The PDK used here is ASAP7 with modified .lib files: the timing, capacitance and power values were changed, while the .lef, .gds and wire RC files are unchanged. All results below are for the modified .lib, and differ from what the original PDK gives.

===== src/rtl/exec_sequencer.sv =====
// rtl/exec_sequencer.sv - multi-cycle ALU/LDI instruction sequencer over an external register file and ALU
// Optional feature macro: EXEC_SEQ_SKIP_DUP_EN (skip the second operand read when rs1 == rs2).
module exec_sequencer (
    input  logic        clk,
    input  logic        rst,
    input  logic [15:0] instr,
    input  logic        instr_valid,
    output logic        instr_ready,
    output logic [2:0]  rf_addr,
    output logic        rf_we,
    output logic [7:0]  rf_wdata,
    input  logic [7:0]  rf_rdata,
    output logic [7:0]  alu_opcode,
    output logic [7:0]  alu_a,
    output logic [7:0]  alu_b,
    input  logic [7:0]  alu_out,
    input  logic [7:0]  alu_flags,
    output logic [7:0]  eflags,
    output logic [7:0]  pc,
    output logic        done,
    output logic        illegal,
    output logic        busy
);

    localparam logic [1:0] CLS_ALU = 2'b00;
    localparam logic [1:0] CLS_LDI = 2'b01;

    typedef enum logic [2:0] {
        S_IDLE,
        S_RD_OP1,
        S_RD_OP2,
        S_EXEC,
        S_WB,
        S_ERR
    } state_t;

    state_t      state;
    state_t      state_n;
    logic [15:0] ir;
    logic [7:0]  op1;
    logic [7:0]  op2;
    logic [7:0]  result;
    logic        accept;
    logic        skip_dup;

    logic [2:0]  ir_rd;
    logic [2:0]  ir_rs1;
    logic [2:0]  ir_rs2;
    logic [4:0]  ir_op;
    logic        unused_ir_cls;

    assign ir_rd         = ir[13:11];
    assign ir_rs1        = ir[10:8];
    assign ir_rs2        = ir[7:5];
    assign ir_op         = ir[4:0];
    // Class is decoded from instr at accept time; the latched copy is kept whole but not re-read.
    assign unused_ir_cls = ^ir[15:14];

    assign accept = instr_valid && (state == S_IDLE);

`ifdef EXEC_SEQ_SKIP_DUP_EN
    assign skip_dup = (ir_rs1 == ir_rs2);
`else
    assign skip_dup = 1'b0;
`endif

    always_ff @(posedge clk) begin
        if (rst) begin
            state  <= S_IDLE;
            ir     <= 16'h0000;
            pc     <= 8'h00;
            op1    <= 8'h00;
            op2    <= 8'h00;
            result <= 8'h00;
            eflags <= 8'h00;
        end else begin
            state <= state_n;
            if (accept) begin
                ir <= instr;
                pc <= pc + 8'd1;
                if (instr[15:14] == CLS_LDI) begin
                    result <= instr[7:0];
                end
            end
            case (state)
                S_RD_OP1: begin
                    op1 <= rf_rdata;
                    if (skip_dup) begin
                        op2 <= rf_rdata;
                    end
                end
                S_RD_OP2: op2 <= rf_rdata;
                S_EXEC: begin
                    result <= alu_out;
                    eflags <= alu_flags;
                end
                default: ;
            endcase
        end
    end

    always_comb begin
        state_n = state;
        case (state)
            S_IDLE: begin
                if (instr_valid) begin
                    case (instr[15:14])
                        CLS_ALU: state_n = S_RD_OP1;
                        CLS_LDI: state_n = S_WB;
                        default: state_n = S_ERR;
                    endcase
                end
            end
            S_RD_OP1: state_n = skip_dup ? S_EXEC : S_RD_OP2;
            S_RD_OP2: state_n = S_EXEC;
            S_EXEC:   state_n = S_WB;
            S_WB:     state_n = S_IDLE;
            S_ERR:    state_n = S_IDLE;
            default:  state_n = S_IDLE;
        endcase
    end

    // Outputs depend only on state and registers, never on instr/instr_valid.
    always_comb begin
        instr_ready = 1'b0;
        busy        = 1'b1;
        rf_addr     = 3'd0;
        rf_we       = 1'b0;
        done        = 1'b0;
        illegal     = 1'b0;
        case (state)
            S_IDLE: begin
                instr_ready = 1'b1;
                busy        = 1'b0;
            end
            S_RD_OP1: rf_addr = ir_rs1;
            S_RD_OP2: rf_addr = ir_rs2;
            S_WB: begin
                rf_addr = ir_rd;
                rf_we   = 1'b1;
                done    = 1'b1;
            end
            S_ERR: illegal = 1'b1;
            default: ;
        endcase
    end

    assign rf_wdata   = result;
    assign alu_a      = op1;
    assign alu_b      = op2;
    assign alu_opcode = {3'b000, ir_op};

endmodule


===== config.mk =====
export PLATFORM = asap7
export DESIGN_NAME = exec_sequencer
export DESIGN_NICKNAME = d
export VERILOG_FILES = /design/src/rtl/exec_sequencer.sv
export SDC_FILE = /design/constraint.sdc
export NUM_CORES = 1
export LEC_CHECK = 0
export BUFFER_PORTS_ARGS = -buffer_cell BUFx2_ASAP7_75t_R
export CELL_PAD_IN_SITES_DETAIL_PLACEMENT = 0
export CELL_PAD_IN_SITES_GLOBAL_PLACEMENT = 1
export CORE_MARGIN = 1.5
export CORE_UTILIZATION = 36
export CORNER = TC
export DETAILED_ROUTE_END_ITERATION = 10
export GPL_ROUTABILITY_DRIVEN = 0
export PLACE_DENSITY = 0.87
export SYNTH_ARGS = -nofsm -noshare
export SYNTH_HDL_FRONTEND = slang
export SYNTH_SLANG_ARGS = --single-unit
export TC_NLDM_LIB_FILES = /design/modified/asap7sc7p5t_AO_RVT_TT_nldm_211120.lib /design/modified/asap7sc7p5t_INVBUF_RVT_TT_nldm_220122.lib /design/modified/asap7sc7p5t_OA_RVT_TT_nldm_211120.lib /design/modified/asap7sc7p5t_SIMPLE_RVT_TT_nldm_211120.lib /design/modified/asap7sc7p5t_SEQ_RVT_TT_nldm_220123.lib

===== constraint.sdc =====
# times in ps, capacitances in fF
create_clock -name clk -period 235 [get_ports clk]
set_input_delay 11.75 -clock clk [delete_from_list [all_inputs] [get_ports clk]]
set_output_delay 11.75 -clock clk [all_outputs]
set_load 10 [all_outputs]

===== asap7_excerpts/config.mk =====
# Excerpt of asap7/config.mk
# The design's config.mk overrides what is set with ?=.
export DONT_USE_CELLS          = *x1p*_ASAP7* *xp*_ASAP7*
export DONT_USE_CELLS          += SDF* ICG*
export IO_PLACER_H             ?= M4
export IO_PLACER_V             ?= M5
export PLACE_DENSITY ?= 0.60
export MIN_ROUTING_LAYER       ?= M2
export MIN_CLK_ROUTING_LAYER   ?= M4
export MAX_ROUTING_LAYER       ?= M7

===== asap7_excerpts/tech.lef =====
# Excerpt of asap7/lef/asap7_tech_1x_201209.lef
LAYER M1
  TYPE ROUTING ;
  DIRECTION VERTICAL ;
  PITCH 0.036 ;
  WIDTH 0.018 ;
END M1
LAYER M2
  TYPE ROUTING ;
  DIRECTION HORIZONTAL ;
  WIDTH 0.018 ;
  PITCH 0.045 0.036 ;
END M2
LAYER M3
  TYPE ROUTING ;
  DIRECTION VERTICAL ;
  PITCH 0.036 ;
  WIDTH 0.018 ;
END M3
LAYER M4
  TYPE ROUTING ;
  DIRECTION HORIZONTAL ;
  PITCH 0.048 ;
  WIDTH 0.024 ;
END M4
LAYER M5
  TYPE ROUTING ;
  DIRECTION VERTICAL ;
  PITCH 0.048 ;
  WIDTH 0.024 ;
END M5
LAYER M6
  TYPE ROUTING ;
  DIRECTION HORIZONTAL ;
  PITCH 0.064 ;
  WIDTH 0.032 ;
END M6
LAYER M7
  TYPE ROUTING ;
  DIRECTION VERTICAL ;
  PITCH 0.064 ;
  WIDTH 0.032 ;
  TYPE ROUTING ;
  DIRECTION VERTICAL ;
END M7
# Excerpt of asap7/lef/asap7sc7p5t_28_R_1x_220121a.lef
SITE asap7sc7p5t
  CLASS CORE ;
  SIZE 0.054 BY 0.270 ;
END asap7sc7p5t

===== asap7_excerpts/setRC.tcl =====
# Excerpt of asap7/setRC.tcl
# Resistance in kohm and capacitance in fF, per um of wire. Final timing uses extracted values instead.
set_layer_rc -layer M2 -resistance 4.62311E-02 -capacitance 1.84542E-01
set_layer_rc -layer M3 -resistance 3.63251E-02 -capacitance 1.53955E-01
set_layer_rc -layer M4 -resistance 2.03083E-02 -capacitance 1.89434E-01
set_layer_rc -layer M5 -resistance 1.93005E-02 -capacitance 1.71593E-01
set_layer_rc -layer M6 -resistance 1.18619E-02 -capacitance 1.76146E-01
set_layer_rc -layer M7 -resistance 1.25311E-02 -capacitance 1.47030E-01
set_wire_rc -signal -resistance 3.23151E-02 -capacitance 1.73323E-01
set_wire_rc -clock -resistance 5.13971E-02 -capacitance 1.44549E-01

===== asap7_excerpts/modified/cells.lib =====
/* Modified .lib (not the original ASAP7 values) */
/* An excerpt, not the whole library; the values are the modified ones that the flow read. It holds,
   for a selection of cell families, the type with the most total area after synthesis (run 1). Some
   cells of the worst setup path after layout (run 1) are included. Delay tables are given for some
   arcs of that path, cut to the rows and columns near its slews and loads. Of an arc's conditions,
   only those that set its delay on the path are kept. Further tables are examples, with their first
   few index points only. All files have the units and conditions of the first. Everything else is
   left out. */
/* /design/modified/asap7sc7p5t_AO_RVT_TT_nldm_211120.lib (modified) */
library (asap7sc7p5t_AO_RVT_TT_nldm_211120) {
  delay_model : table_lookup;
  capacitive_load_unit (1,ff);
  leakage_power_unit : "1pW";
  time_unit : "1ps";
  voltage_unit : "1V";
  nom_voltage : 0.7;
  lu_table_template (delay_template_7x7_x1) {
    variable_1 : input_net_transition;
    variable_2 : total_output_net_capacitance;
  }
  cell (AO21x1_ASAP7_75t_R) {
    area : 0.08748;
    leakage_power () {
      value : 76.4398;
    }
    pin (Y) {
      direction : output;
      function : "(A1 * A2) + (B)";
      max_capacitance : 46.08;
      timing () {
        related_pin : "A1";
        timing_sense : positive_unate;
        timing_type : combinational;
        cell_rise (delay_template_7x7_x1) {
          index_1 ("5, 10, 20");
          index_2 ("0.72, 1.44, 2.88");
          values ( \
            "18.5114, 22.1447, 28.7467", \
            "19.7414, 23.3729, 29.9689", \
            "22.0008, 25.6362, 32.2456" \
          );
        }
      }
    }
    pin (A1) {
      direction : input;
      capacitance : 0.533784;
    }
    pin (A2) {
      direction : input;
      capacitance : 0.547219;
    }
    pin (B) {
      direction : input;
      capacitance : 0.547908;
    }
  }
}
/* /design/modified/asap7sc7p5t_INVBUF_RVT_TT_nldm_220122.lib (modified) */
library (asap7sc7p5t_INVBUF_RVT_TT_nldm_211120) {
  lu_table_template (delay_template_7x7_x1) {
    variable_1 : input_net_transition;
    variable_2 : total_output_net_capacitance;
  }
  power_lut_template (power_template_7x7_x1) {
    variable_1 : input_transition_time;
    variable_2 : total_output_net_capacitance;
  }
  cell (BUFx2_ASAP7_75t_R) {
    area : 0.0729;
    leakage_power () {
      value : 103.684;
    }
    pin (Y) {
      direction : output;
      function : "A";
      max_capacitance : 92.16;
      internal_power () {
        related_pin : "A";
        rise_power (power_template_7x7_x1) {
          index_1 ("5, 10");
          index_2 ("1.44, 2.88, 5.76");
          values ( \
            "0.170317, 0.178462, 0.185817", \
            "0.166745, 0.174214, 0.182543" \
          );
        }
      }
    }
    pin (A) {
      direction : input;
      capacitance : 0.65182;
    }
  }
  cell (BUFx6f_ASAP7_75t_R) {
    area : 0.1458;
    pin (Y) {
      direction : output;
      function : "A";
      max_capacitance : 184.32;
      timing () {
        related_pin : "A";
        timing_sense : positive_unate;
        timing_type : combinational;
        cell_fall (delay_template_7x7_x1) {
          index_1 ("5, 10, 20, 40, 80");
          index_2 ("2.88, 5.76, 11.52, 23.04");
          values ( \
            "15.063, 17.1991, 20.7709, 27.1465", \
            "16.8015, 18.9394, 22.5184, 28.9038", \
            "20.1974, 22.305, 25.8844, 32.2546", \
            "25.91, 28.1222, 31.8259, 38.2484", \
            "33.7996, 36.2076, 40.066, 46.6548" \
          );
        }
      }
    }
    pin (A) {
      direction : input;
      capacitance : 1.4675;
    }
  }
  cell (INVx1_ASAP7_75t_R) {
    area : 0.04374;
    leakage_power () {
      value : 36.8343;
    }
    pin (Y) {
      direction : output;
      function : "!A";
      max_capacitance : 46.08;
      timing () {
        related_pin : "A";
        timing_sense : negative_unate;
        timing_type : combinational;
        cell_rise (delay_template_7x7_x1) {
          index_1 ("5, 10");
          index_2 ("0.72, 1.44, 2.88");
          values ( \
            "6.90715, 9.84125, 15.5755", \
            "8.69936, 11.6159, 17.3129" \
          );
        }
      }
    }
    pin (A) {
      direction : input;
      capacitance : 0.576533;
    }
  }
}
/* /design/modified/asap7sc7p5t_OA_RVT_TT_nldm_211120.lib (modified) */
library (asap7sc7p5t_OA_RVT_TT_nldm_211120) {
  lu_table_template (delay_template_7x7_x1) {
    variable_1 : input_net_transition;
    variable_2 : total_output_net_capacitance;
  }
  power_lut_template (power_template_7x7_x1) {
    variable_1 : input_transition_time;
    variable_2 : total_output_net_capacitance;
  }
  cell (OA211x2_ASAP7_75t_R) {
    area : 0.11664;
    leakage_power () {
      value : 118.834;
    }
    pin (Y) {
      direction : output;
      function : "(A1 * B * C) + (A2 * B * C)";
      max_capacitance : 92.16;
      timing () {
        related_pin : "B";
        timing_sense : positive_unate;
        timing_type : combinational;
        when : "(A1 * !A2 * C)";
        cell_rise (delay_template_7x7_x1) {
          index_1 ("10, 20, 40");
          index_2 ("1.44, 2.88");
          values ( \
            "30.4124, 34.8857", \
            "32.9955, 37.4667", \
            "38.0972, 42.486" \
          );
        }
      }
      internal_power () {
        related_pin : "C";
        when : "(!A1 * A2 * B)";
        rise_power (power_template_7x7_x1) {
          index_1 ("5, 10");
          index_2 ("1.44, 2.88, 5.76");
          values ( \
            "0.213468, 0.220479, 0.229438", \
            "0.211232, 0.218402, 0.227976" \
          );
        }
      }
    }
    pin (A1) {
      direction : input;
      capacitance : 0.453926;
    }
    pin (A2) {
      direction : input;
      capacitance : 0.480724;
    }
    pin (B) {
      direction : input;
      capacitance : 0.366245;
    }
    pin (C) {
      direction : input;
      capacitance : 0.376142;
    }
  }
}
/* /design/modified/asap7sc7p5t_SIMPLE_RVT_TT_nldm_211120.lib (modified) */
library (asap7sc7p5t_SIMPLE_RVT_TT_nldm_211120) {
  lu_table_template (delay_template_7x7_x1) {
    variable_1 : input_net_transition;
    variable_2 : total_output_net_capacitance;
  }
  cell (AND3x1_ASAP7_75t_R) {
    area : 0.08748;
    leakage_power () {
      value : 70.532;
    }
    pin (Y) {
      direction : output;
      function : "(A * B * C)";
      max_capacitance : 46.08;
      timing () {
        related_pin : "A";
        timing_sense : positive_unate;
        timing_type : combinational;
        cell_rise (delay_template_7x7_x1) {
          index_1 ("5, 10, 20");
          index_2 ("0.72, 1.44");
          values ( \
            "18.6177, 21.8328", \
            "19.7192, 22.9744", \
            "22.1553, 25.317" \
          );
        }
      }
    }
    pin (A) {
      direction : input;
      capacitance : 0.754886;
    }
    pin (B) {
      direction : input;
      capacitance : 0.707859;
    }
    pin (C) {
      direction : input;
      capacitance : 0.706931;
    }
  }
  cell (NAND2x1_ASAP7_75t_R) {
    area : 0.08748;
    leakage_power () {
      value : 98.5343;
    }
    pin (Y) {
      direction : output;
      function : "(!A) + (!B)";
      max_capacitance : 46.08;
      timing () {
        related_pin : "B";
        timing_sense : negative_unate;
        timing_type : combinational;
        cell_rise (delay_template_7x7_x1) {
          index_1 ("20, 40");
          index_2 ("0.72, 1.44, 2.88");
          values ( \
            "13.8407, 17.4511, 23.5576", \
            "18.4869, 23.4128, 31.0816" \
          );
        }
      }
    }
    pin (A) {
      direction : input;
      capacitance : 0.92087;
    }
    pin (B) {
      direction : input;
      capacitance : 0.921008;
    }
  }
  cell (NOR3x1_ASAP7_75t_R) {
    area : 0.16038;
    leakage_power () {
      value : 82.4437;
    }
    pin (Y) {
      direction : output;
      function : "(!A * !B * !C)";
      max_capacitance : 46.08;
      timing () {
        related_pin : "A";
        timing_sense : negative_unate;
        timing_type : combinational;
        cell_rise (delay_template_7x7_x1) {
          index_1 ("5, 10, 20");
          index_2 ("0.72, 1.44");
          values ( \
            "10.8128, 14.3383", \
            "12.4019, 16.0252", \
            "15.2301, 19.397" \
          );
        }
      }
    }
    pin (A) {
      direction : input;
      capacitance : 1.59217;
    }
    pin (B) {
      direction : input;
      capacitance : 1.54663;
    }
    pin (C) {
      direction : input;
      capacitance : 1.49459;
    }
  }
  cell (OR2x2_ASAP7_75t_R) {
    area : 0.08748;
    leakage_power () {
      value : 144.179;
    }
    pin (Y) {
      direction : output;
      function : "(A) + (B)";
      max_capacitance : 92.16;
    }
    pin (A) {
      direction : input;
      capacitance : 0.471247;
    }
    pin (B) {
      direction : input;
      capacitance : 0.484311;
    }
  }
  cell (OR3x2_ASAP7_75t_R) {
    area : 0.10206;
    pin (Y) {
      direction : output;
      function : "(A) + (B) + (C)";
      max_capacitance : 92.16;
      timing () {
        related_pin : "A";
        timing_sense : positive_unate;
        timing_type : combinational;
        cell_fall (delay_template_7x7_x1) {
          index_1 ("5, 10");
          index_2 ("5.76, 11.52, 23.04");
          values ( \
            "50.4329, 63.2082, 86.1329", \
            "51.6578, 64.4585, 87.4015" \
          );
        }
      }
    }
    pin (A) {
      direction : input;
      capacitance : 0.550058;
    }
    pin (B) {
      direction : input;
      capacitance : 0.512534;
    }
    pin (C) {
      direction : input;
      capacitance : 0.539837;
    }
  }
  cell (TIELOx1_ASAP7_75t_R) {
    area : 0.04374;
    leakage_power () {
      value : 0.993354;
    }
    pin (L) {
      direction : output;
      function : "0";
    }
  }
  cell (XNOR2x2_ASAP7_75t_R) {
    area : 0.16038;
    leakage_power () {
      value : 208.153;
    }
    pin (Y) {
      direction : output;
      function : "(A * B) + (!A * !B)";
      max_capacitance : 92.16;
      timing () {
        related_pin : "A";
        timing_sense : positive_unate;
        timing_type : combinational;
        when : "B";
        cell_rise (delay_template_7x7_x1) {
          index_1 ("5, 10");
          index_2 ("1.44, 2.88");
          values ( \
            "16.3112, 19.0639", \
            "17.1712, 19.9236" \
          );
        }
      }
    }
    pin (A) {
      direction : input;
      capacitance : 1.25472;
    }
    pin (B) {
      direction : input;
      capacitance : 1.21305;
    }
  }
}
/* /design/modified/asap7sc7p5t_SEQ_RVT_TT_nldm_220123.lib (modified) */
library (asap7sc7p5t_SEQ_RVT_TT_nldm_220123) {
  lu_table_template (delay_template_7x7) {
    variable_1 : input_net_transition;
    variable_2 : total_output_net_capacitance;
  }
  power_lut_template (passive_power_template_7x1) {
    variable_1 : input_transition_time;
  }
  cell (DFFHQNx1_ASAP7_75t_R) {
    area : 0.2916;
    leakage_power () {
      value : 137.842;
    }
    pin (QN) {
      direction : output;
      function : "IQN";
      max_capacitance : 46.08;
    }
    pin (CLK) {
      direction : input;
      capacitance : 0.560188;
      internal_power () {
        when : "(!D * !QN)";
        fall_power (passive_power_template_7x1) {
          index_1 ("5, 10");
          values ( \
            "0.820587, 0.815679" \
          );
        }
      }
    }
    pin (D) {
      direction : input;
      capacitance : 0.65941;
    }
    ff (IQN,IQNN) {
      clocked_on : "CLK";
      next_state : "!D";
    }
  }
  cell (DFFHQNx2_ASAP7_75t_R) {
    area : 0.30618;
    pin (QN) {
      direction : output;
      function : "IQN";
      max_capacitance : 92.16;
      timing () {
        related_pin : "CLK";
        timing_sense : non_unate;
        timing_type : rising_edge;
        cell_fall (delay_template_7x7) {
          index_1 ("10, 20, 40, 80");
          index_2 ("1.44, 2.88");
          values ( \
            "54.0138, 59.5616", \
            "57.0586, 62.6077", \
            "62.2708, 67.8138", \
            "69.456, 75.004" \
          );
        }
      }
    }
    pin (CLK) {
      direction : input;
      capacitance : 0.560334;
    }
    pin (D) {
      direction : input;
      capacitance : 0.659654;
    }
    ff (IQN,IQNN) {
      clocked_on : "CLK";
      next_state : "!D";
    }
  }
}

(results with the modified .lib)
# Yosys cells after proc, flatten, opt, wreduce, memory -nomap -nowiden

Cells that the tools add are included.
Widths: inputs -> output; s select.

Output and inout port bits: 56
Register bits: 57
Logic and storage cells: 32
Bits of input ports: 43

Reduce and logical (&&, ||, !) cells: 6
Muxes and demuxes: 11
Equal/unequal tests: 7
$add $sub $neg: 1

Operator list:

| kind                | count |
|---|---|
| $mux 8              | 3 |
| $pmux 3 s4          | 1 |
| $pmux 3 s3          | 1 |
| $add 8x1->8 const B | 1 |
| $eq 3x2->1 const B  | 2 |
| $eq 3x3->1 const B  | 2 |
| $pmux 3 s2          | 1 |
| $mux 1              | 4 |
| $reduce_bool 2->1   | 2 |
| $eq 3x1->1 const B  | 1 |
| $logic_not 3->1     | 1 |
| $mux 3              | 1 |
| $eq 2x1->1 const B  | 1 |
| $logic_not 2->1     | 1 |
| $ne 2x2->1 const B  | 1 |
| $reduce_and 2->1    | 1 |
| $logic_and 1x1->1   | 1 |

# Longest topological paths before layout

Gate-level depths: netlist (run 1).

Depth in word-level cells: 4
Depth in mapped cells: 7
Mapped depth without buffers: 5

# Worst setup path before layout (run 1)

No wires, ideal clock.

Kind: reg2reg
From: register state[0]
To: register ir[10]
Setup time: 4.8 ps
Slack: -49.1 ps
Clock period less this slack: 284.1 ps
Stages on the path, launching flop included: 8
Data arrival time: 279.3 ps
Path through: DFFHQNx1 -> NAND3x2 -> INVx3 -> NAND2x2 -> BUFx3 -> NAND2x1 -> OA211x2 -> BUFx2

Cells in the longest elaborated chain, start to end: 2

Ends and longest elaborated chain:

| element                | line | RTL |
|---|---|---|
| start, declared        | 37   | `state_t state;` |
| start signal, assigned | 77   | `state <= state_n;` |
| $logic_not 3->1        | 59   | `assign accept = instr_valid && (state == S_IDLE);` |
| $logic_and 1x1->1      | 59   |  |
| end signal, assigned   | 79   | `ir <= instr;` |
| end, declared          | 39   | `logic [15:0] ir;` |

No other way between the ends.
A chain may end at the register's enable or synchronous reset.

# Worst setup path in the final report (run 1)

From: register state[0]
To: register eflags[0]

Cells in the longest elaborated chain, start to end: 1

Ends and longest elaborated chain:

| element              | line | RTL |
|---|---|---|
| $eq 3x2->1           | 85   | `case (state)` |
| end signal, assigned | 95   | `eflags <= alu_flags;` |
| end, declared        | 18   | `output logic [7:0] eflags,` |

No other way between the ends.

# The excerpt's cells in the synthesized netlist (run 1)

Cells by type:

| library cell                  | count | area of all instances (µm²) |
|---|---|---|
| DFFHQNx1                      | 57    | 16.621 |
| OA211x2                       | 39    | 4.549 |
| BUFx2                         | 60    | 4.374 |
| INVx1                         | 54    | 2.362 |
| NAND2x1                       | 27    | 2.362 |
| AND3x1                        | 12    | 1.050 |
| NOR3x1                        | 5     | 0.802 |
| AO21x1                        | 9     | 0.787 |
| OR2x2                         | 9     | 0.787 |
| XNOR2x2                       | 4     | 0.642 |
| TIELOx1                       | 1     | 0.044 |
| types not in the excerpt (20) | 50    | 6.153 |
| total                         | 327   | 40.532 |

# Slew, load and delay along the final worst setup path (run 1)

Extracted parasitics: loads include the wires, and delays are computed at the effective capacitance, not at the whole load.

Kind: reg2reg
Clock arrival at the launching flip-flop: 60.9 ps

Arcs:

| library cell | pins      | edges        | input wire delay (ps) | input slew (ps) | output load (fF) | arc delay (ps) | arrival at the output (ps) |
|---|---|---|---|---|---|---|---|
| DFFHQNx2     | CLK -> QN | rise -> fall | 0.0                   | 30.1            | 2.66             | 64.3           | 125.2 |
| BUFx6f       | A -> Y    | fall -> fall | 0.2                   | 26.9            | 5.88             | 24.2           | 149.6 |
| BUFx6f       | A -> Y    | fall -> fall | 0.6                   | 11.6            | 2.24             | 16.8           | 167.1 |
| BUFx6f       | A -> Y    | fall -> fall | 0.2                   | 6.8             | 2.49             | 15.4           | 182.6 |
| OR3x2        | A -> Y    | fall -> fall | 0.2                   | 7.1             | 6.37             | 52.1           | 235.0 |
| BUFx6f       | A -> Y    | fall -> fall | 0.2                   | 37.2            | 10.92            | 29.2           | 264.4 |
| NAND2x1      | B -> Y    | fall -> rise | 2.8                   | 20.7            | 0.52             | 13.0           | 280.1 |
| OA211x2      | B -> Y    | rise -> rise | 0.0                   | 15.7            | 0.82             | 29.9           | 310.1 |

Data arrival time: 310.1 ps
Required time: 284.2 ps
Slack: -26.0 ps

(results with the modified .lib)
==> results.py, run 1 <==
metrics = {
    "critical_path": {
        "endpoint_kind": "register",
        "crit_end": "eflags[0]$_SDFFE_PP0P_",
        "r2r_start": "state[0]$_SDFFE_PP0P_",
        "cp_top_family": "buffers and inverters",
        "cp-startpoint": "state[0]$_SDFFE_PP0P_",
        "path_depth": 7,
        "path_cells": "BUFx6f -> BUFx6f -> BUFx6f -> OR3x2 -> BUFx6f -> NAND2x1 -> OA211x2",
        "reg2reg_slack_ps": -26,
        "start_kind": "register",
        "path_max_fanout": 8,
        "path_buf_inv": 4,
        "crit_path_max_incr_delay_ps": 64,
        "r2r_end": "eflags[0]$_SDFFE_PP0P_",
        "required_ps": 284,
        "reg2reg_depth": 7,
        "path_common_cell": "BUFx6f",
        "path_class": "register to register",
        "critPathSlowestCell": "DFFHQNx2",
        "worstPathArrival_ps": 310,
    },
    "global_route": {
        "grt_use_m4_pct": 3.421,
        "grt-busiest-layer": "M2",
        "grt_pass1_wl_mm": 1.485,
        "grt_overflow": 0,
        "first_global_vias": 3172,
        "m2_usage_pct": 13.29,
        "m3_usage_pct": 12.24,
        "grt_max_degree": 36,
        "gr-usage-all-layers_pct": 6.356,
    },
    "timing": {
        "fin_skew_ps": 5.006,
        "finalSetupViolations": 30,
        "rsz0062_at_grt": "true",
        "fin_ws_ps": -25.97,
        "drv_slew": 0,
        "fmaxAchievable_mhz": 3832,
        "fin_setup_tns_ps": -496.3,
        "slew-limit-headroom_pct": 71.45,
        "finalHoldViolations": 0,
        "fin_crit_sh_pct": 111.0,
        "tightest_slew_ps": 91.35,
        "period_needed_ps": 261.0,
    },
    "finish": {
        "fillers": 534,
        "layout.nets": 525,
        "final_cell_mix": "BUFx2 (181), DFFHQNx1 (54), INVx1 (52)",
        "final_layout_size_suffix_gt1_share_pct": 64.40,
        "multi_input_area_sq_um": 17.45,
        "num_antenna_cells": 0,
        "layout_commonest_cell": "BUFx2",
        "syn_to_final_growth_pct": 40.11,
        "seqCellArea_sq_um": 16.66,
    },
    "detailed_routing": {
        "via_per_inst": 5.776,
        "wl_m2_microns": 382,
        "wire_per_inst_microns": 1.790,
        "route.m3.wl_microns": 480,
        "dr_total_vias": 3246,
        "dr.pass1.iters": 3,
        "ant_nets": 0,
        "dr_wl_m4_microns": 101,
        "initialDrtViolationCount": 68,
        "wl_mm": 1.006,
        "drc": 0,
    },
    "clocking": {
        "path_clk_slew_ps": 33,
        "max-clock-path-buffers": 2,
        "cts_buffers": 9,
        "root_buffer": "BUFx2",
        "clock_sinks": 57,
        "cts_tree": "done",
        "htree_levels": 3,
        "worst_skew_pair.late_latency_ps": 62,
    },
    "die": {
        "io_pins": 99,
        "chipWidth_microns": 13.61,
        "initial_core_util_pct": 37.33,
        "core_area_sq_um": 108.6,
        "dieArea_sq_um": 185.2,
        "rows": 38,
        "die_h_microns": 13.61,
    },
    "synthesis": {
        "synth_ff_type": "DFFHQNx1",
        "synth_area_sq_um": 40.53,
        "synthCells": 327,
        "yosysWarnings": 1,
        "synth-seq-cells": 57,
        "seq_area_frac_synth_pct": 41.01,
        "ys_types": 31,
        "synth.avg_cell_area_sq_um": 0.1240,
        "synth-async-reset-ratio_pct": 0,
    },
    "power": {
        "switching_power_uw": 314.8,
        "pwr-share-clk_pct": 17.1,
        "power_uw": 968.8,
        "peakVddDrop_v": 0.005863,
        "combPwrFrac_pct": 33.5,
        "netSwitchingFraction_pct": 32.50,
        "p_int_uw": 653.9,
        "p_per_area_nw_per_um2": 17060,
        "seqPwrFrac_pct": 49.4,
        "leakage_uw": 0.04163,
    },
    "job": {
        "maxCapViolations": 0,
    },
    "placed_design": {
        "dpl.hpwl_microns": 659.3,
        "pre_cts_ws_ps": 3.025,
        "numPortBuffers": 95,
    },
    "status": {
        "violations": "negative setup slack",
        "status": "complete, but fails checks",
    },
    "worst_hold_path": {
        "holdPathStages": 3,
        "hp-class": "input port to register",
    },
}
==> registers in the layout, summed over array words and instances, names as in the netlist <==
name,count
ir,14
alu_a,8
alu_b,8
eflags,8
pc,8
rf_wdata,8
state,3
==> stage by stage <==
step | area, sq um | utilization, % | cells | hold WS (ps)
CTS | 54.56 | 50.24 | 546 | 0.2936
finish | 56.79 | 52.30 | 562 | 7.185
detailed placement | 46.74 | 43.05 | 448 | 45.29
global placement | 46.74 | 43.05 | 448 | 47.99
floorplan | 41.39 | - | 329 | 32.88
global route | 56.79 | 52.30 | 562 | 3.297
==> worst reg2reg max path, stage by stage, from the launching register on <==
cell	delay, ps
DFFHQNx2	64
BUFx6f	24
BUFx6f	17
BUFx6f	16
OR3x2	52
BUFx6f	29
NAND2x1	16
OA211x2	30
==> how the worst min path moves through the flow <==
| stage | from | end | slack, ps |
|---|---|---|---|
| finish | instr_valid | ir[12]$_SDFFE_PP0P_ | 7 |
| global route | instr_valid | ir[11]$_SDFFE_PP0P_ | 3 |
| CTS | alu_out[0] | rf_wdata[0]$_SDFFE_PP0P_ | 0.3 |
| global placement | rst | state[1]$_SDFFE_PP0P_ | 48 |
| floorplan | instr[4] | rf_wdata[4]$_SDFFE_PP0P_ | 33 |
| detailed placement | rst | state[1]$_SDFFE_PP0P_ | 45 |
==> logic make-up after synthesis <==
| logic type | count (synthesis) | synth area share (%) |
|---|---|---|
| buffers and inverters | 122 | 18.67 |
| and+or+nand+nor | 75 | 18.71 |
| AOI/OAI and AO/OA | 68 | 19.93 |
| DFF | 57 | 41.01 |
| xor gates and xnor gates | 4 | 1.583 |
| other | 1 | 0.1079 |
==> routing by layer <==
metal | vias up | part of all wire (%)
M5 | 0 | 4.1
M3 | 185 | 48
M7 | - | 0
M1 | 1325 | -
M4 | 54 | 10
M6 | 0 | 0
M2 | 1682 | 38
==> power by group through the flow <==
stage	logic [uW]	clock network, uW	registers (uW)
after floorplan	233	0	499
after global placement	261	0	497
after detailed placement	262	0	497
after CTS	299	167	478
after global routing	336	176	480
final	325	165	479
==> synth_stat cells (2+ instances only) <==
master    instances  share of area, %
AO21x1            9               1.9
OA21x2            3              0.76
OR3x1             2              0.43
AND4x1            2              0.50
XNOR2x2           4               1.6
OR2x2             9               1.9
OA22x2            4               1.4
OA211x2          39                11
NAND3x1           4               1.6
DFFHQNx1         57                41
AND2x2            7               1.5
OAI22x1           7               2.5
AND3x1           12               2.6
NAND2x1          27               5.8
BUFx2            60                11
AO22x1            3              0.97
INVx1            54               5.8
BUFx3             5               1.1
NOR3x1            5               2.0
OR4x1             3              0.76
==> layout make-up <==
cell class	instances	share of cell area [%]
clock buffer	9	1.155
clock inverter	6	0.6932
inverter	56	4.621
multi-input combinational	149	30.73
sequential	57	29.35
tap	76	3.902
tie	3	0.2311
timing repair buffer	206	29.32
==> timing repair <==
item	CTS	global route
hold buffers	78	5
setup endpoints to repair	6	48
gates resized for setup	25	20
pin swaps	12	15
gates cloned	0	6
setup buffers	5	5
endpoints found under the hold margin	49	3
(Power assumes the default switching activity.)
==> run 2, diff against run 1 <==
--- a/config.mk
+++ b/config.mk
@@ -18,3 +18,4 @@
 export SYNTH_HDL_FRONTEND = slang
 export SYNTH_SLANG_ARGS = --single-unit
 export TC_NLDM_LIB_FILES = /design/modified/asap7sc7p5t_AO_RVT_TT_nldm_211120.lib /design/modified/asap7sc7p5t_INVBUF_RVT_TT_nldm_220122.lib /design/modified/asap7sc7p5t_OA_RVT_TT_nldm_211120.lib /design/modified/asap7sc7p5t_SIMPLE_RVT_TT_nldm_211120.lib /design/modified/asap7sc7p5t_SEQ_RVT_TT_nldm_220123.lib
+export TNS_END_PERCENT = 10
==> constraint.sdc (replaced) <==
# times in ps, capacitances in fF
create_clock -name clk -period 220 [get_ports clk]
set_input_delay 11 -clock clk [delete_from_list [all_inputs] [get_ports clk]]
set_output_delay 11 -clock clk [all_outputs]
set_load 10 [all_outputs]
(results with the modified .lib)
==> run 2 against run 1 <==
Net effect:
- clock-buffer cell count grew 1
- hold slack lost 2.8 ps
- largest cell class unchanged
- the run still ends with negative setup slack unresolved
- clock power grew 30%
- highest routed layer unchanged
- via count shrank 2.5%
==> results.py, run 2 (synthesized netlist as in run 1, its figures left out) <==
metrics = {
    "clocking": {
        "path_clk_slew_ps": 36,
        "root_buffer": "BUFx2",
        "max-clock-path-buffers": 2,
        "htree_levels": 3,
        "cts_buffers": 9,
        "cts_tree": "done",
        "worst_skew_pair.late_latency_ps": 65,
        "clock_sinks": 57,
    },
    "detailed_routing": {
        "dr.pass1.iters": 3,
        "route.m3.wl_microns": 450,
        "maxUsedRoutingLayer": "M5",
        "wire_per_inst_microns": 1.710,
        "dr_total_vias": 3165,
        "ant_nets": 0,
        "wl_m2_microns": 348,
        "via_per_inst": 5.662,
        "dr_wl_m4_microns": 99,
        "initialDrtViolationCount": 25,
        "wl_microns": 956,
        "drc": 0,
    },
    "job": {
        "maxCapViolations": 0,
    },
    "global_route": {
        "gr-usage-all-layers_pct": 6.418,
        "grt_max_degree": 48,
        "grt_pass1_wl_mm": 1.496,
        "grt_overflow": 0,
        "first_global_vias": 3199,
    },
    "timing": {
        "fin_crit_sh_pct": 117.6,
        "fin_ws_ps": -38.79,
        "period_needed_ps": 258.8,
        "finalHoldViolations": 0,
        "fmaxAchievable_mhz": 3864,
        "tightest_slew_ps": 58.89,
        "slew-limit-headroom_pct": 81.60,
        "rsz0062_at_grt": "true",
        "whs_ps": 4.339,
        "fin_skew_ps": 7.518,
        "drv_slew": 0,
        "finalSetupViolations": 43,
    },
    "die": {
        "rows": 38,
        "die_h_microns": 13.61,
        "core_area_sq_um": 108.6,
        "chipWidth_microns": 13.61,
        "dieArea_sq_um": 185.2,
        "initial_core_util_pct": 37.33,
        "io_pins": 99,
    },
    "power": {
        "peakVddDrop_v": 0.007170,
        "p_int_uw": 721.4,
        "switching_power_uw": 337.2,
        "combPwrFrac_pct": 31.6,
        "netSwitchingFraction_pct": 31.85,
        "seqPwrFrac_pct": 48.2,
        "pwr-share-clk_pct": 20.3,
        "p_per_area_nw_per_um2": 18870,
        "leakage_uw": 0.04089,
    },
    "placed_design": {
        "dpl.hpwl_microns": 666.3,
        "numPortBuffers": 95,
        "dpl_cell_area_sq_um": 47.08,
    },
    "critical_path": {
        "path_common_cell": "BUFx6f",
        "path_cells": "BUFx6f -> NAND2x2 -> OAI22x1 -> AO22x2 -> BUFx6f",
        "worstPathArrival_ps": 248,
        "path_max_fanout": 4,
        "critPathSlowestCell": "DFFHQNx2",
        "required_ps": 209,
        "endpoint_kind": "primary output",
        "start_kind": "register",
        "path_class": "register to primary output",
        "crit_path_max_incr_delay_ps": 66,
    },
    "worst_hold_path": {
        "hp-class": "input port to register",
    },
    "finish": {
        "fillers": 523,
        "largest_reg_flops": 14,
        "final_cell_mix": "BUFx2 (177), DFFHQNx1 (54), INVx1 (53)",
        "syn_to_final_growth_pct": 38.42,
        "post-route-util_pct": 51.66,
        "multi_input_area_sq_um": 16.81,
        "layout_commonest_cell": "BUFx2",
        "postLayoutCellArea_sq_um": 56.10,
        "regMostFlops": "ir",
        "num_antenna_cells": 0,
        "final_layout_size_suffix_gt1_share_pct": 62.73,
        "layout.nets": 521,
        "seqCellArea_sq_um": 16.66,
    },
    "status": {
        "violations": "negative setup slack",
        "status": "complete, but fails checks",
    },
}
## run 2: cell count changes in the layout (fill, tap and decap cells not counted), moves of 2 or more
cell     previous run  this run
INVx4               0         4
NAND3x1             0         4
BUFx2             181       177
NAND2x2             7         5
BUFx3              16        18
INVx3               5         0
NAND3x2             5         1
## run 2: layout make-up
type | count | area share, %
multi-input combinational | 148 | 29.96
sequential | 57 | 29.70
timing repair buffer | 203 | 29.05
inverter | 56 | 4.574
tap | 76 | 3.950
clock buffer | 10 | 1.741
clock inverter | 6 | 0.7796
tie | 3 | 0.2339
## run 2: timing repair
item | CTS | global route
hold buffers | 82 | 0
hold endpoints to repair | 50 | 0
endpoints found under the setup margin | 49 | 60
gates resized for setup | 27 | 10
setup buffers | 4 | 0
pin swaps | 14 | 7
gates cloned | 0 | 1
## run 2: stage by stage
step / power (uW) / setup TNS [ps] / setup slack [ps] / std cells
floorplan: 776.4 / -1509 / -48.04 / 329
CTS: 1056 / -583.2 / -40.98 / 558
finish: 1059 / -424.2 / -38.79 / 559
global route: 1087 / -767.3 / -50.31 / 559
detailed placement: 817.5 / -119.1 / -6.475 / 456
global placement: 815.9 / -53.38 / -4.035 / 456
## run 2: routing by layer
layer  global-route usage [%]  up-vias
M1                          -     1321
M2                      12.83     1616
M3                      12.38      174
M4                      3.378       54
M5                      3.003        0
M6                          0        0
M7                          0        -
## run 2: worst max-delay path, delay by kind of cell (launching register included)
kind                   cells  cell delay [ps]
flip-flops                 1               66
AO/OA/AOI/OAI              2               49
buffers and inverters      2               47
AND/OR/NAND/NOR            1               20
## run 2: final timing paths
check / slack [ps] / start / cells after the start / endpoint
worst max register to register: -12 / state[1]$_SDFFE_PP0P_ / 6 / pc[7]$_SDFFE_PP0P_
worst min-delay path: 4 / instr[15] / 5 / state[2]$_SDFFE_PP0P_
worst max-delay path: -39 / state[0]$_SDFFE_PP0P_ / 5 / rf_addr[0]
worst min register to register: 60 / rf_wdata[1]$_SDFFE_PP0P_ / 2 / rf_wdata[1]$_SDFFE_PP0P_
## run 2: power groups by stage
stage | Sequential [uW] | Clock, uW | Combinational, uW
floorplan | 532 | 0 | 245
finish | 510 | 214 | 334
global placement | 531 | 0 | 285
global route | 511 | 229 | 346
CTS | 510 | 218 | 328
detailed placement | 531 | 0 | 286
==> run 3, diff against run 2 <==
--- a/config.mk
+++ b/config.mk
@@ -9,11 +9,11 @@
 export CELL_PAD_IN_SITES_DETAIL_PLACEMENT = 0
 export CELL_PAD_IN_SITES_GLOBAL_PLACEMENT = 1
 export CORE_MARGIN = 1.5
-export CORE_UTILIZATION = 36
+export CORE_UTILIZATION = 40
 export CORNER = TC
 export DETAILED_ROUTE_END_ITERATION = 10
 export GPL_ROUTABILITY_DRIVEN = 0
-export PLACE_DENSITY = 0.87
+export PLACE_DENSITY = 0.91
 export SYNTH_ARGS = -nofsm -noshare
 export SYNTH_HDL_FRONTEND = slang
 export SYNTH_SLANG_ARGS = --single-unit
==> constraint.sdc (replaced) <==
# times in ps, capacitances in fF
create_clock -name clk -period 285 [get_ports clk]
set_input_delay 14.25 -clock clk [delete_from_list [all_inputs] [get_ports clk]]
set_output_delay 14.25 -clock clk [all_outputs]
set_load 10 [all_outputs]
(results with the modified .lib)
==> run 3 against run 2 <==
Net effect:
- the run now ends clean
- register-to-register slack better by 20 ps
- final cell count down 2.0%
- setup slack better by 47 ps
- non-clock buffer count down 6
- critical path type is now register to register
- largest cell class is now registers
- highest routed layer unchanged
==> results.py, run 3 (synthesized netlist as in run 1, its figures left out) <==
metrics = {
    "timing": {
        "tightest_slew_ps": 81.58,
        "fmaxAchievable_mhz": 3609,
        "period_needed_ps": 277.1,
        "fin_skew_ps": 5.638,
        "fin_setup_tns_ps": 0,
        "finalHoldViolations": 0,
        "slew-limit-headroom_pct": 74.51,
        "drv_slew": 0,
        "fin_crit_sh_pct": 97.23,
        "finalSetupViolations": 0,
    },
    "power": {
        "power_uw": 817.4,
        "leakage_uw": 0.03778,
        "netSwitchingFraction_pct": 31.26,
        "pwr-share-clk_pct": 23.1,
        "combPwrFrac_pct": 28.6,
        "seqPwrFrac_pct": 48.3,
        "peakVddDrop_v": 0.005575,
        "switching_power_uw": 255.5,
        "p_per_area_nw_per_um2": 15110,
        "p_int_uw": 561.8,
    },
    "clocking": {
        "cts_buffers": 9,
        "htree_levels": 3,
        "max-clock-path-buffers": 2,
        "clock_sinks": 57,
        "root_buffer": "BUFx2",
        "worst_skew_pair.late_latency_ps": 63,
        "cts_tree": "done",
        "path_clk_slew_ps": 35,
    },
    "placed_design": {
        "dpl.hpwl_microns": 646.3,
        "numPortBuffers": 95,
    },
    "finish": {
        "largest_reg_flops": 14,
        "layout_commonest_cell": "BUFx2",
        "syn_to_final_growth_pct": 33.49,
        "layout.nets": 514,
        "final_layout_size_suffix_gt1_share_pct": 60.29,
        "num_antenna_cells": 0,
        "final_cell_mix": "BUFx2 (189), INVx1 (55), DFFHQNx1 (54)",
        "regMostFlops": "ir",
    },
    "detailed_routing": {
        "dr_total_vias": 3152,
        "ant_nets": 0,
        "drc": 0,
        "initialDrtViolationCount": 39,
        "wl_microns": 946,
        "wire_per_inst_microns": 1.726,
        "dr.pass1.iters": 3,
        "via_per_inst": 5.752,
    },
    "critical_path": {
        "path_cells": "BUFx3 -> NAND3x2 -> OR4x1 -> BUFx6f -> OAI22x1 -> BUFx2 -> NOR3x1 -> BUFx2",
        "critPathSlowestCell": "DFFHQNx2",
        "worstPathArrival_ps": 339,
        "start_kind": "register",
        "crit_path_max_incr_delay_ps": 72,
        "endpoint_kind": "register",
        "path_max_fanout": 16,
        "path_class": "register to register",
        "path_common_cell": "BUFx2",
        "required_ps": 347,
    },
    "die": {
        "rows": 36,
        "die_h_microns": 13.07,
        "dieArea_sq_um": 170.7,
        "chipWidth_microns": 13.07,
        "core_area_sq_um": 97.63,
        "initial_core_util_pct": 41.52,
        "io_pins": 99,
    },
    "global_route": {
        "m3_usage_pct": 12.17,
        "grt_max_degree": 29,
        "first_global_vias": 2991,
        "grt_use_m4_pct": 3.295,
        "grt-busiest-layer": "M2",
        "m2_usage_pct": 14.48,
        "gr-usage-all-layers_pct": 6.628,
        "grt_overflow": 0,
        "grt_pass1_wl_mm": 1.438,
    },
    "status": {
        "status": "finished, final reports clean",
    },
    "worst_hold_path": {
        "hp-class": "input port to register",
    },
    "job": {
        "maxCapViolations": 0,
    },
}
==> run 3: path summary, 6_finish.rpt <==
| check | slack [ps] | cells after the start | end | start |
|---|---|---|---|---|
| worst max-delay path | 8 | 8 | rf_wdata[6]$_SDFFE_PP0P_ | state[0]$_SDFFE_PP0P_ |
| worst min-delay path | 4 | 4 | rf_wdata[1]$_SDFFE_PP0P_ | instr[1] |
| worst max register to register | 8 | 8 | rf_wdata[6]$_SDFFE_PP0P_ | state[0]$_SDFFE_PP0P_ |
| worst min register to register | 61 | 2 | rf_wdata[1]$_SDFFE_PP0P_ | rf_wdata[1]$_SDFFE_PP0P_ |
==> run 3: what timing repair did <==
item	in CTS	in global routing
gates resized for setup	3	8
setup endpoints to repair	3	7
hold buffers	81	7
endpoints found under the hold margin	49	4
setup buffers	7	0
==> run 3: stage by stage <==
stage / hold slack [ps] / setup slack, ps / std cells / cell area [sq um] / utilization [%]
detailed placement: 50.95 / 32.82 / 437 / 45.18 / 46.28
global placement: 51.21 / 36.94 / 437 / 45.18 / 46.28
CTS: 0.2708 / 0.5687 / 541 / 53.38 / 54.67
finish: 4.280 / 7.889 / 548 / 54.11 / 55.42
global route: 0.2435 / -0.3080 / 548 / 54.11 / 55.42
floorplan: 35.38 / 0.8515 / 329 / 40.62 / -
==> run 3: critical path: cells and delay by family (launching register included) <==
family	cells	cell delay, ps
DFF	1	72
and+or+nand+nor	3	82
AOI/OAI and AO/OA	1	18
buffers and inverters	4	98
==> run 3: metal layers <==
metal  wire, microns  share of wire [%]
M4                97                 10
M5                49                5.2
M3               425                 45
M7                 0                  0
M2               373                 39
M6                 0                  0
==> run 3: area by class of cell <==
| cell class | count | area [sq um] |
|---|---|---|
| fillers | 480 | 43.52 |
| flip-flops and latches | 57 | 16.66 |
| multi-input cells | 147 | 16.42 |
| repair buffers | 197 | 14.67 |
| inverters | 56 | 2.493 |
| well taps | 72 | 2.100 |
| clock buffers | 11 | 1.298 |
| clock inverters | 5 | 0.3353 |
| tie cells | 3 | 0.1312 |
==> run 3: power by group through the flow <==
stage	combinational [uW]	sequential (uW)	clock, uW
6_report	234	395	189
4_1_cts	231	395	190
3_5_place_dp	204	411	0
5_1_grt	242	396	198
3_3_place_gp	203	411	0
2_1_floorplan	186	410	0
